### src/rtl/gs_pkg.sv
// Shared definitions for the grayscale pipeline: controller state codes,
// default frame geometry and helpers for sizing frame counters and addresses.
package gs_pkg;

   // Controller states. Kept as plain constants so older tools and netlists
   // that compare raw state codes keep working.
   localparam logic [2:0] IDLE   = 3'd0;
   localparam logic [2:0] ARM    = 3'd1;
   localparam logic [2:0] RUN    = 3'd2;
   localparam logic [2:0] FLUSH  = 3'd3;
   localparam logic [2:0] FINISH = 3'd4;
   localparam logic [2:0] FAULT  = 3'd5;

   // Default frame geometry (rows x columns).
   localparam int unsigned GS_DEFAULT_N = 480;
   localparam int unsigned GS_DEFAULT_M = 320;

   // Pixels in one n x m frame.
   function automatic int unsigned gs_pixels(input int unsigned n, input int unsigned m);
      return n * m;
   endfunction

   // Bits needed for a counter that must be able to hold max_value itself,
   // since the frame counters saturate at the frame size rather than wrapping.
   function automatic int unsigned gs_width_for(input longint unsigned max_value);
      int unsigned w;
      w = 1;
      while ((w < 63) && ((64'd1 << w) <= max_value)) begin
         w = w + 1;
      end
      return w;
   endfunction

endpackage

### src/rtl/gs_watchdog.sv
// Stall watchdog: counts consecutive tick cycles without a clear and flags
// the tick that carries the count to TIMEOUT-1, so the owner can react on
// that same edge.
module gs_watchdog #(
   parameter int unsigned TIMEOUT = 1024
) (
   input  logic clk,
   input  logic rst_n,
   input  logic i_clear,
   input  logic i_tick,
   output logic o_expired
);

   localparam int unsigned   CW   = (TIMEOUT > 2) ? $clog2(TIMEOUT) : 1;
   localparam logic [CW-1:0] LAST = CW'(TIMEOUT - 2);
   localparam logic [CW-1:0] SAT  = CW'(TIMEOUT - 1);

   logic [CW-1:0] r_count;

   // Expiry fires on the tick that would move the count from TIMEOUT-2 to TIMEOUT-1.
   assign o_expired = i_tick && !i_clear && (r_count >= LAST);

   // Idle-cycle counter: activity clears it, ticks advance it, it never wraps.
   always_ff @(posedge clk or negedge rst_n) begin
      if (!rst_n) begin
         r_count <= '0;
      end else if (i_clear) begin
         r_count <= '0;
      end else if (i_tick && (r_count != SAT)) begin
         r_count <= r_count + CW'(1);
      end
   end

endmodule

### src/rtl/gs_frame_controller.sv
// Frame sequencer for one grayscale conversion: walks the RGB source
// (3 bytes per pixel), strobes gray writes as the grayscaler produces them,
// and reports done/error with a stall watchdog.
module gs_frame_controller
   import gs_pkg::*;
#(
   parameter int unsigned N       = GS_DEFAULT_N,
   parameter int unsigned M       = GS_DEFAULT_M,
   parameter int unsigned SRC_AW  = 19,
   parameter int unsigned DST_AW  = 18,
   parameter int unsigned TIMEOUT = 1024
) (
   input  logic              clk,
   input  logic              rst_n,
   input  logic              i_start,
   input  logic              i_abort,
   input  logic              i_rd_valid,
   input  logic              i_gs_pause,
   input  logic              i_gs_valid,
   input  logic              i_gs_done,
   output logic              o_rd_en,
   output logic [SRC_AW-1:0] o_rd_addr,
   output logic              o_wr_en,
   output logic [DST_AW-1:0] o_wr_addr,
   output logic              o_gs_enable,
   output logic              o_busy,
   output logic              o_done,
   output logic              o_error,
   output logic [DST_AW-1:0] o_pix_count
);

   localparam int unsigned     PIXELS   = gs_pixels(N, M);
   localparam int unsigned     DW1      = DST_AW + 1;
   localparam logic [SRC_AW-1:0] SRC_END = SRC_AW'(3 * PIXELS);
   localparam logic [DST_AW-1:0] DST_END = DST_AW'(PIXELS);
   localparam logic [DW1-1:0]    DST_END_X = DW1'(PIXELS);

   logic [2:0]        r_state;
   logic [SRC_AW-1:0] r_rd_addr;
   logic [DST_AW-1:0] r_wr_addr;
   logic              r_error;
   logic              r_rd_req;

   logic [2:0]        w_state_next;
   logic              w_error_set;
   logic              w_active;
   logic              w_rd_en;
   logic              w_wr_en;
   logic              w_overrun;
   logic              w_count_ok;
   logic              w_rd_pending;
   logic              w_expired;
   logic [DW1-1:0]    w_wr_count;

   assign w_active   = (r_state == RUN) || (r_state == FLUSH);
   assign w_rd_en    = (r_state == RUN) && !i_gs_pause && (r_rd_addr < SRC_END);
   // A result arriving with the frame already full is an overrun; it is not
   // written so the destination buffer beyond the frame stays untouched.
   assign w_overrun  = w_active && i_gs_valid && (r_wr_addr == DST_END);
   assign w_wr_en    = w_active && i_gs_valid && !w_overrun;
   // Completion check counts a write landing in the same cycle as gs_done.
   assign w_wr_count = {1'b0, r_wr_addr} + {{DST_AW{1'b0}}, w_wr_en};
   assign w_count_ok = (w_wr_count == DST_END_X);
   // The source answers one cycle after a request, so a read is outstanding
   // if one was issued last cycle or a byte is still landing now.
   assign w_rd_pending = r_rd_req || i_rd_valid;

   gs_watchdog #(
      .TIMEOUT (TIMEOUT)
   ) u_watchdog (
      .clk       (clk),
      .rst_n     (rst_n),
      .i_clear   (!w_active || i_rd_valid || i_gs_valid || i_abort),
      .i_tick    (w_active),
      .o_expired (w_expired)
   );

   // Next-state selection; abort overrides everything outside IDLE.
   always_comb begin
      w_state_next = r_state;
      w_error_set  = 1'b0;
      case (r_state)
         IDLE: begin
            if (i_start) begin
               w_state_next = ARM;
            end
         end
         ARM: begin
            w_state_next = RUN;
         end
         RUN, FLUSH: begin
            if (w_overrun || w_expired || (i_gs_done && !w_count_ok)) begin
               w_state_next = FAULT;
               w_error_set  = 1'b1;
            end else if (i_gs_done) begin
               w_state_next = FINISH;
            end else if ((r_state == RUN) && (r_rd_addr == SRC_END) && !w_rd_pending) begin
               w_state_next = FLUSH;
            end
         end
         FINISH, FAULT: begin
            w_state_next = IDLE;
         end
         default: begin
            w_state_next = IDLE;
         end
      endcase
      if ((r_state != IDLE) && i_abort) begin
         w_state_next = IDLE;
         w_error_set  = 1'b0;
      end
   end

   // State, frame counters and sticky error; counters freeze on abort.
   always_ff @(posedge clk or negedge rst_n) begin
      if (!rst_n) begin
         r_state   <= IDLE;
         r_rd_addr <= '0;
         r_wr_addr <= '0;
         r_error   <= 1'b0;
         r_rd_req  <= 1'b0;
      end else begin
         r_state  <= w_state_next;
         r_rd_req <= w_rd_en;
         if ((r_state == IDLE) && i_start) begin
            r_rd_addr <= '0;
            r_wr_addr <= '0;
            r_error   <= 1'b0;
         end else if (w_active && !i_abort) begin
            if (i_rd_valid && (r_rd_addr != SRC_END)) begin
               r_rd_addr <= r_rd_addr + SRC_AW'(1);
            end
            if (w_wr_en) begin
               r_wr_addr <= r_wr_addr + DST_AW'(1);
            end
         end
         if (w_error_set) begin
            r_error <= 1'b1;
         end
      end
   end

   assign o_rd_en     = w_rd_en;
   assign o_rd_addr   = r_rd_addr;
   assign o_wr_en     = w_wr_en;
   assign o_wr_addr   = r_wr_addr;
   assign o_pix_count = r_wr_addr;
   assign o_gs_enable = (r_state == ARM) || w_active;
   assign o_busy      = (r_state != IDLE);
   assign o_done      = (r_state == FINISH);
   assign o_error     = r_error;

endmodule

### config.mk
export PLATFORM = asap7
export DESIGN_NAME = gs_frame_controller
export DESIGN_NICKNAME = d
export VERILOG_FILES = /design/src/rtl/gs_pkg.sv /design/src/rtl/gs_watchdog.sv /design/src/rtl/gs_frame_controller.sv
export SDC_FILE = /design/constraint.sdc
export NUM_CORES = 1
export LEC_CHECK = 0
export BUFFER_PORTS_ARGS = -buffer_cell BUFx4_ASAP7_75t_R
export CORE_AREA = 1 1 12.1 12.3
export CORNER = WC
export CTS_CLUSTER_SIZE = 8
export DETAILED_ROUTE_END_ITERATION = 7
export DIE_AREA = 0 0 13.1 13.3
export GPL_ROUTABILITY_DRIVEN = 0
export SYNTH_ARGS = -nofsm -noshare
export SYNTH_HDL_FRONTEND = slang
export SYNTH_SLANG_ARGS = --single-unit
### constraint.sdc
# times in ps, capacitances in fF
create_clock -name clk -period 520 [get_ports clk]
set_clock_uncertainty 5 [all_clocks]
set_input_delay 26 -clock clk [delete_from_list [all_inputs] [get_ports clk]]
set_output_delay 26 -clock clk [all_outputs]
set_load 0.5 [all_outputs]
==> results of run 1 <==
-- cells in the mapped netlist --
cell	count	area, um2
AOI21x1	4	0.467
BUFx2	27	1.97
AO222x2	1	0.175
BUFx4f	1	0.117
INVx2	2	0.117
AND5x1	8	0.933
XNOR2x1	2	0.350
OA211x2	6	0.700
OR2x2	8	0.700
OR4x1	14	1.43
INVx1	45	1.97
OAI21x1	16	1.87
AO32x1	2	0.233
DFFASRHQNx1	52	19.7
AND5x2	1	0.292
XNOR2x2	9	1.44
OA21x2	11	1.12
NOR2x1	11	0.962
AND3x1	22	1.92
AO21x1	15	1.31
AO22x1	2	0.262
NOR2x2	1	0.146
BUFx6f	2	0.292
BUFx12f	1	0.262
AND4x1	9	0.919
XOR2x2	3	0.481
OR3x2	2	0.204
NAND2x1	18	1.57
OR5x1	5	0.583
AND2x4	2	0.292
AND2x2	16	1.40
OR3x1	27	2.36
OR4x2	2	0.233
BUFx3	5	0.437
TIEHIx1	1	0.0437
NOR3x1	6	0.962
-- metal layers --
metal	wire length, um	track usage	part of all wire
M7	0	0	0
M6	0	0	0
M5	36	0.0226	0.034
M4	97	0.0238	0.092
M3	505	0.148	0.48
M2	411	0.179	0.39
-- power groups by stage --
| stage | combinational [mW] | sequential (mW) | clock [mW] |
|---|---|---|---|
| global route | 0.0953 | 0.0710 | 0.0524 |
| global placement | 0.0883 | 0.0722 | 0 |
| floorplan | 0.0563 | 0.0736 | 0 |
| finish | 0.0902 | 0.0703 | 0.0493 |
| detailed placement | 0.0883 | 0.0723 | 0 |
| CTS | 0.0893 | 0.0705 | 0.0504 |
-- worst max-delay path, cell delays in order, from the launching register on --
cell and delay, ps:
DFFASRHQNx1 112, OR5x1 103, OR4x1 81, XNOR2x1 41, OR4x2 71, AOI21x1 23
AND5x1 61, NOR2x1 17
-- final cells by class --
cell class | instances | area (um2) | share of cell area
Sequential cell | 52 | 19.7 | 0.314
Tie cell | 52 | 2.27 | 0.0363
Inverter | 47 | 2.08 | 0.0332
Clock buffer | 7 | 0.787 | 0.0126
Tap cell | 82 | 2.39 | 0.0381
Timing Repair Buffer | 136 | 12.1 | 0.193
Multi-Input combinational cell | 223 | 23.3 | 0.372
-- flip-flops by register name, summed over array words and instances, names as in the netlist --
register            cells
o_rd_addr              19
o_error                 1
r_rd_req                1
r_state                 3
u_watchdog.r_count     10
o_pix_count            18
-- placed cells by master, fill, tap and decap left out, drive strengths merged --
master       n
TIEHI       52
INV         47
AND2        18
DFFASRHQN   52
AND5         9
AO32         2
NOR3         6
OR5          5
XNOR2       11
BUF        143
OR2          8
XOR2         3
NOR2        12
OA21        11
OA211        6
AND4         9
AND3        22
AO22         2
OR4         16
OAI21       16
AO21        15
NAND2       18
OR3         29
AOI21        4
AO222        1
-- worst paths after layout --
| path | depth (start not counted) | start | endpoint |
|---|---|---|---|
| max | 7 | o_pix_count[3] | o_error |
| min | 4 | i_gs_pause | r_rd_req |
| max reg2reg | 7 | o_pix_count[3] | o_error |
| min reg2reg | 1 | u_watchdog.r_count[9] | u_watchdog.r_count[9] |
| max in group asynchronous | 4 | rst_n | o_pix_count[7] |
| min in group asynchronous | 4 | rst_n | o_pix_count[12] |
-- cell families (layout without fill, tap and decap cells) --
kind of cell              after synthesis  after routing
DFF                                    52             52
other                                   1             52
and+or+nand+nor                       152            152
AOI/OAI and AO/OA                      57             57
xor gates and xnor gates               14             14
buffers and inverters                  83            190
-- repair_timing --
item,in CTS,in global routing
setup endpoints to repair,0,5
hold buffers,7,0
hold endpoints to repair,55,0
setup buffers,0,5
==> metrics.cfg, run 1 <==
[power]
p_clk_frac=0.235
power_frac_comb=0.430
power.switching_uw=76.3
p_leak_nw=873
switching_share=0.364
seqPwrFrac=0.335
power_uw=210
powerDensity_mw_per_mm2=3340
ir_worst_vdd_uv=2040
internal_power_uw=133

[yosys]
syn_area_um2=48.2
seq_area_frac_synth=0.409
synthAdderAreaFrac=0
ys_types=36
synthCells=359
synth_compound_area_frac=0.127
yosys_warnings=1
yosys.area_share.simple=0.309
synth_xor_area_frac=0.0471
synth_comb_area_leader=simple AND/OR/NAND/NOR gates
avgSynthCellArea_um2=0.134
synth.ff_latch_count=52

[worst_hold_path]
holdCritPathClass=in2reg

[timing]
fin_crit_sh=0.996
hold_ws_ps=-0.381
slew_viol_final=0
setup_viol_count_final=0
fin_setup_tns_ps=0
worstMarginPinSlew_ps=162
hold_viol_final=1
rsz0062_at_grt=yes
slew_headroom=0.493
setup_slack_ps=1.86
min_period_ps=518
fmax_mhz=1930

[finish]
drive_gt1_frac=0.402
post-route-util=0.512
n_fill_cell=704
antenna_cells=0
nets=525
final_cell_area_um2=62.7
stdcell_count=599
area_growth_pct=30.0

[worst_setup_path]
endpoint_kind=flop
path_max_fanout=6
cp.required_ps=597
worstPathArrival_ps=595
reg2reg_setup_slack_ps=2
critPathLaunchType=flop
setup.worst_path.class=reg2reg

[detailed_routing]
wl_per_cell_um=1.75
vias_per_cell=6.38
first_iter_violations=51
drtAntennaViolNets=0
first_pass_iters=3
drc_errors=0
wl_um=1050
vias=3819

[global_route]
grt_pass1_vias=3607
grtUsageTotal=0.0758
grt_max_degree=53
grt_pass1_wl_um=1710
overflow=0

[die]
initial_utilization=0.394
io_pins=69
core_um2=123
chipHeight_um=13.3
num_rows=41
die-area_um2=174
die_x_um=13.1

[outcome]
violations=negative hold slack
status=finished with violations

[place]
numPortBuffers=68
preCtsSetupSlack_ps=8.04
dp_hpwl_um=833
place_area_um2=60.9
place_inst=580

[clocking]
htree_num_levels=2
cts_max_path_buffers=2
cts-buffers-inserted=5
cts.clk_slew.worst_paths_ps=42
clock_latency_ps=85
clockRootBuffer=BUFx4
cts_tree=done
clock_sinks=52

[flow_run]
drv_cap=0

No activity file was read; power rests on OpenSTA's default activity.
==> run 2, diff against run 1 <==
CORE_AREA = 1 1 12.2 12.4   (was 1 1 12.1 12.3)
DIE_AREA = 0 0 13.2 13.4   (was 0 0 13.1 13.3)
SYNTH_HIERARCHICAL = 1   (was default)
SYNTH_MINIMUM_KEEP_SIZE = 0   (was default)
==> metrics.cfg, run 2 <==
[detailed_routing]
wl_per_cell_um=1.76  ; +0.55%
first_iter_violations=60  ; +18%
drc_errors=0  ; unchanged
vias_per_cell=6.42  ; +0.63%
wl_um=1080  ; +2.6%
drtAntennaViolNets=0  ; unchanged
first_pass_iters=3  ; unchanged
vias=3920  ; +2.6%

[place]
dp_hpwl_um=835  ; +0.32%
numPortBuffers=68  ; unchanged
preCtsSetupSlack_ps=12.8  ; +4.78 ps
place_area_um2=61.2  ; +0.43%

[timing]
hold_ws_ps=15.2  ; +15.5 ps
slew_viol_final=0  ; unchanged
slew_headroom=0.635  ; +0.142
setup_slack_ps=8.41  ; +6.55 ps
fmax_mhz=1950  ; +1.3%
rsz0062_at_grt=yes
setup_viol_count_final=0  ; unchanged
min_period_ps=512  ; -6.55 ps
hold_viol_final=0  ; -1
fin_crit_sh=0.984  ; -0.0126
worstMarginPinSlew_ps=117  ; -45.5 ps

[yosys]
syn_area_um2=49.1  ; +1.8%
synth_top_area_frac=0.401  ; -0.00740
ys_types=38  ; +5.6%
synthArstFlopShare=1.00  ; unchanged
seq_area_frac_synth=0.401  ; -0.00740
synth.ff_latch_count=52  ; unchanged
yosys_warnings=33  ; +32
synth_most_common_cell=INVx1
synth_top_area_cell=DFFASRHQNx1
ys_top_cells_by_area=DFFASRHQNx1 (40%), OAI21x1 (5.5%), INVx1 (5.2%)
synthCells=376  ; +4.7%
synthTopCellsByCount=INVx1 (58), DFFASRHQNx1 (52), BUFx2 (32), OR3x1 (29), AND3x1 (24)
synthFlopType=DFFASRHQNx1
avgSynthCellArea_um2=0.131  ; -2.8%

[worst_hold_path]
holdCritPathClass=in2async

[die]
core_um2=123  ; +0.49%
initial_utilization=0.399  ; +0.00532
die_x_um=13.2  ; +0.76%
die-area_um2=177  ; +1.5%
io_pins=69  ; unchanged
chipHeight_um=13.4  ; +0.75%
num_rows=41  ; unchanged

[finish]
nets=536  ; +2.1%
post-route-util=0.515  ; +0.00332
antenna_cells=0  ; unchanged
drive_gt1_frac=0.371  ; -0.0318
final_cell_area_um2=63.4  ; +1.1%
final_cell_mix=BUFx4 (73), BUFx2 (61), INVx1 (58)
n_fill_cell=701  ; -0.43%
area_growth_pct=29.1
largest_register_ffs=19  ; unchanged
final_common_cell=BUFx4

[outcome]
status=completed

[worst_setup_path]
setup.worst_path.class=reg2reg
cp.required_ps=574  ; -23 ps
critPathLaunchType=flop
timing.rr.end=o_rd_addr[18]
reg2reg_setup_slack_ps=8  ; +7 ps
r2r_cells=7  ; unchanged
r2r_start=o_rd_addr[3]
path_max_fanout=3  ; -3
worstPathArrival_ps=565  ; -29 ps
endpoint_kind=flop

[clocking]
cts_max_path_buffers=2  ; unchanged
cts.clk_slew.worst_paths_ps=44  ; +2 ps
cts_tree=done
clock_sinks=52  ; unchanged
clockRootBuffer=BUFx4
clock_latency_ps=86  ; about the same
htree_num_levels=2  ; unchanged
cts-buffers-inserted=5  ; unchanged

[flow_run]
drv_cap=0  ; unchanged

[global_route]
grt_max_degree=53  ; unchanged
grt_pass1_wl_um=1770  ; +3.7%
overflow=0  ; unchanged
grt_pass1_vias=3675  ; +1.9%
grtUsageTotal=0.0767  ; +0.000916

[power]
ir_worst_vdd_uv=2640  ; +29%
powerDensity_mw_per_mm2=4100  ; +23%
p_leak_nw=843  ; -3.4%

==> run 2: cell types whose count changed after synthesis, moves of 4 or more <==
cell / previous run / this run
AOI211x1: 0 / 6
OR2x2: 8 / 12
NAND2x1: 18 / 12
NOR3x1: 6 / 2
AND5x1: 8 / 3
OAI21x1: 16 / 23
AND4x1: 9 / 13
INVx1: 45 / 58
OA21x2: 11 / 7
BUFx2: 27 / 32
==> run 2: per-stage QoR <==
step           total power, mW  std cells  TNS (ps)
2_1_floorplan            0.168        426     -24.2
3_3_place_gp             0.204        586         0
3_5_place_dp             0.205        586         0
4_1_cts                  0.257        602         0
5_1_grt                  0.273        611     -6.23
6_report                 0.260        611         0
==> run 2: final cells by class <==
type	instances	area, um2	area share
Clock buffer	7	0.787	0.0124
Tie cell	52	2.27	0.0359
Inverter	59	2.60	0.0409
Sequential cell	52	19.7	0.311
Clock inverter	1	0.0729	0.00115
Tap cell	82	2.39	0.0377
Timing Repair Buffer	133	11.8	0.187
Multi-Input combinational cell	225	23.8	0.374
==> run 2: what timing repair did <==
item / in CTS / in global routing
setup buffers: 0 / 9
endpoints found under the setup margin: 0 / 8
hold buffers: 8 / 0
endpoints found under the hold margin: 57 / 0
==> run 2: worst max-delay path by stage <==
stage | start | end | slack [ps] | cells after the start
after floorplan | r_state[2] | r_state[0] | -16 | 10
after global placement | o_rd_addr[3] | o_rd_addr[16] | 15 | 7
after detailed placement | o_pix_count[6] | r_state[0] | 13 | 8
after CTS | o_rd_addr[3] | o_rd_addr[16] | 5 | 7
after global routing | o_rd_addr[3] | o_rd_addr[18] | -4 | 7
final | o_rd_addr[3] | o_rd_addr[18] | 8 | 7
==> run 2: critical path, stage by stage (launching register included) <==
cell,delay (ps)
DFFASRHQNx1,111
OR4x1,61
OR3x1,51
OR5x1,78
OR4x1,68
OR3x1,58
XNOR2x1,23
AND2x4,30
==> run 2: cell families after synthesis <==
logic type	count (synthesis)	share of synthesized area
other cells	2	0.00178
simple gates	140	0.274
xor+xnor	9	0.0300
compound gates	76	0.179
flops	52	0.401
buf+inv	97	0.114
==> run 2: layer usage <==
metal  track usage  vias to the layer above  routed length [um]
M7               0                        -                   0
M6               0                        0                   0
M5          0.0232                        0                  37
M4          0.0169                       52                  84
M3           0.162                      221                 540
M2           0.172                     2134                 417
M1               -                     1513                   -
==> run 2: power by group <==
group          switching [mW]  internal (mW)  leakage (nW)
combinational          0.0599         0.0706           733
sequential            0.00746         0.0693          95.7
clock                  0.0299         0.0221          14.5
==> run 3, diff against run 2 <==
clock period = 500 ps   (was 520 ps; I/O delays follow)
==> metrics.cfg, run 3 (synthesis gave the netlist of run 2 again) <==
[outcome]
status=finished with violations
violations=negative setup slack

[worst_setup_path]
endpoint_kind=flop
path_max_fanout=2  ; -1
crit_chain=OR4x1, OR3x1, OR5x1, OR4x1, OR3x1, XNOR2x1, AND2x4
worstPathArrival_ps=563  ; -3 ps
critPathLaunchType=flop
critical-path-max-stage-delay_ps=100  ; -11 ps
setup.worst_path.class=reg2reg
crit_buf_inv=0  ; unchanged
slowest_stage=DFFASRHQNx1
timing.rr.end=o_rd_addr[18]
crit_family=simple AND/OR/NAND/NOR gates
reg2reg_setup_slack_ps=-5  ; -13 ps
cp.required_ps=558  ; -16 ps
r2r_cells=7  ; unchanged
r2r_start=o_rd_addr[6]

[timing]
fin_crit_sh=1.01  ; +0.0258
slew_viol_final=0  ; unchanged
slew_headroom=0.619  ; -0.0155
worstMarginPinSlew_ps=122  ; +4.96 ps
rsz0062_at_grt=yes
setup_viol_count_final=2  ; +2
hold_ws_ps=12.0  ; -3.20 ps
setup_slack_ps=-4.81  ; -13.2 ps
min_period_ps=505  ; -6.78 ps
hold_viol_final=0  ; unchanged
fmax_mhz=1980  ; +1.3%

[global_route]
grt_pass1_wl_um=1810  ; +1.9%
grtUsageTotal=0.0788  ; +0.00201
grt_pass1_vias=3778  ; +2.8%
overflow=0  ; unchanged
grt_max_degree=53  ; unchanged

[clocking]
cts-buffers-inserted=5  ; unchanged
clock_sinks=52  ; unchanged
cts_tree=done
cts.clk_slew.worst_paths_ps=44  ; about the same
htree_num_levels=2  ; unchanged
clockRootBuffer=BUFx4
cts_max_path_buffers=2  ; unchanged
clock_latency_ps=89  ; +3 ps

[detailed_routing]
drtAntennaViolNets=0  ; unchanged
drc_errors=0  ; unchanged
vias=4089  ; +4.3%
vias_per_cell=6.51  ; +1.5%
wl_um=1130  ; +4.5%
wl_per_cell_um=1.79  ; +1.6%
first_pass_iters=4  ; +1
first_iter_violations=104  ; +73%

[power]
powerDensity_mw_per_mm2=4370  ; +6.6%
ir_worst_vdd_uv=1940  ; -26%
power_uw=284  ; +9.2%
p_leak_nw=880  ; +4.4%

[finish]
final_common_cell=BUFx2
largest_register_ffs=19  ; unchanged
final_cell_mix=BUFx2 (74), BUFx4 (73), INVx1 (58)
drive_gt1_frac=0.399  ; +0.0288
nets=553  ; +3.2%
antenna_cells=0  ; unchanged
area_growth_pct=32.3

[die]
chipHeight_um=13.4  ; unchanged
core_um2=123  ; unchanged
initial_utilization=0.399  ; unchanged
num_rows=41  ; unchanged
io_pins=69  ; unchanged
die_x_um=13.2  ; unchanged
die-area_um2=177  ; unchanged

[place]
numPortBuffers=68  ; unchanged
dp_hpwl_um=867  ; +3.8%

[flow_run]
drv_cap=0  ; unchanged

[worst_hold_path]
holdCritPathClass=in2async

## run 3: changes by cell type in the layout (fill, tap and decap cells not counted), sizes merged
cell,before,now
BUF,140,157
## run 3: cell type report
type	count	area [um2]
Fill cell	697	58.1
Multi-Input combinational cell	225	23.8
Sequential cell	52	19.7
Timing Repair Buffer	150	13.2
Inverter	59	2.60
Tap cell	82	2.39
Tie cell	52	2.27
Clock buffer	7	0.919
Clock inverter	1	0.102
## run 3: worst min-delay path, stage by stage
cell and delay (ps):
BUFx2 19, BUFx2 23, BUFx4 31, BUFx8 57
## run 3: report_power, final
part | internal (mW) | leakage (nW) | switching [mW]
combinational | 0.0788 | 766 | 0.0647
sequential | 0.0720 | 95.7 | 0.00689
clock | 0.0284 | 18.5 | 0.0322
total | 0.179 | 880 | 0.104
## run 3: how the worst max path moves through the flow
stage / slack [ps] / start / depth (start not counted) / to
finish: -5 / o_rd_addr[6] / 7 / o_rd_addr[18]
global route: -18 / r_state[2] / 10 / r_state[0]
CTS: -6 / o_rd_addr[5] / 7 / o_rd_addr[18]
detailed placement: -3 / o_rd_addr[6] / 7 / o_rd_addr[16]
global placement: -0.4 / r_state[2] / 10 / r_state[0]
floorplan: -36 / r_state[2] / 10 / r_state[0]
## run 3: per-stage QoR
step	cell area [um2]	util	setup TNS (ps)	cells	worst slack, ps
global route	65.0	0.528	-75.8	628	-18.4
CTS	64.6	0.525	-7.45	624	-5.69
global placement	62.5	0.508	-0.434	603	-0.434
floorplan	51.4	-	-87.5	426	-35.8
detailed placement	62.5	0.508	-4.08	603	-3.26
finish	65.0	0.528	-7.17	628	-4.81
## run 3: per-layer routing
| layer | vias up | routed length (um) | global-route usage |
|---|---|---|---|
| M1 | 1548 | - | - |
| M6 | 0 | 0 | 0 |
| M7 | - | 0 | 0 |
| M4 | 43 | 97 | 0.0287 |
| M5 | 0 | 38 | 0.0234 |
| M3 | 210 | 547 | 0.154 |
| M2 | 2288 | 442 | 0.180 |
## run 3: what timing repair did
item / 4_1_cts / 5_1_grt
setup buffers: 5 / 4
pin swaps: 6 / 12
endpoints found under the hold margin: 56 / 0
hold buffers: 8 / 0
endpoints found under the setup margin: 6 / 14
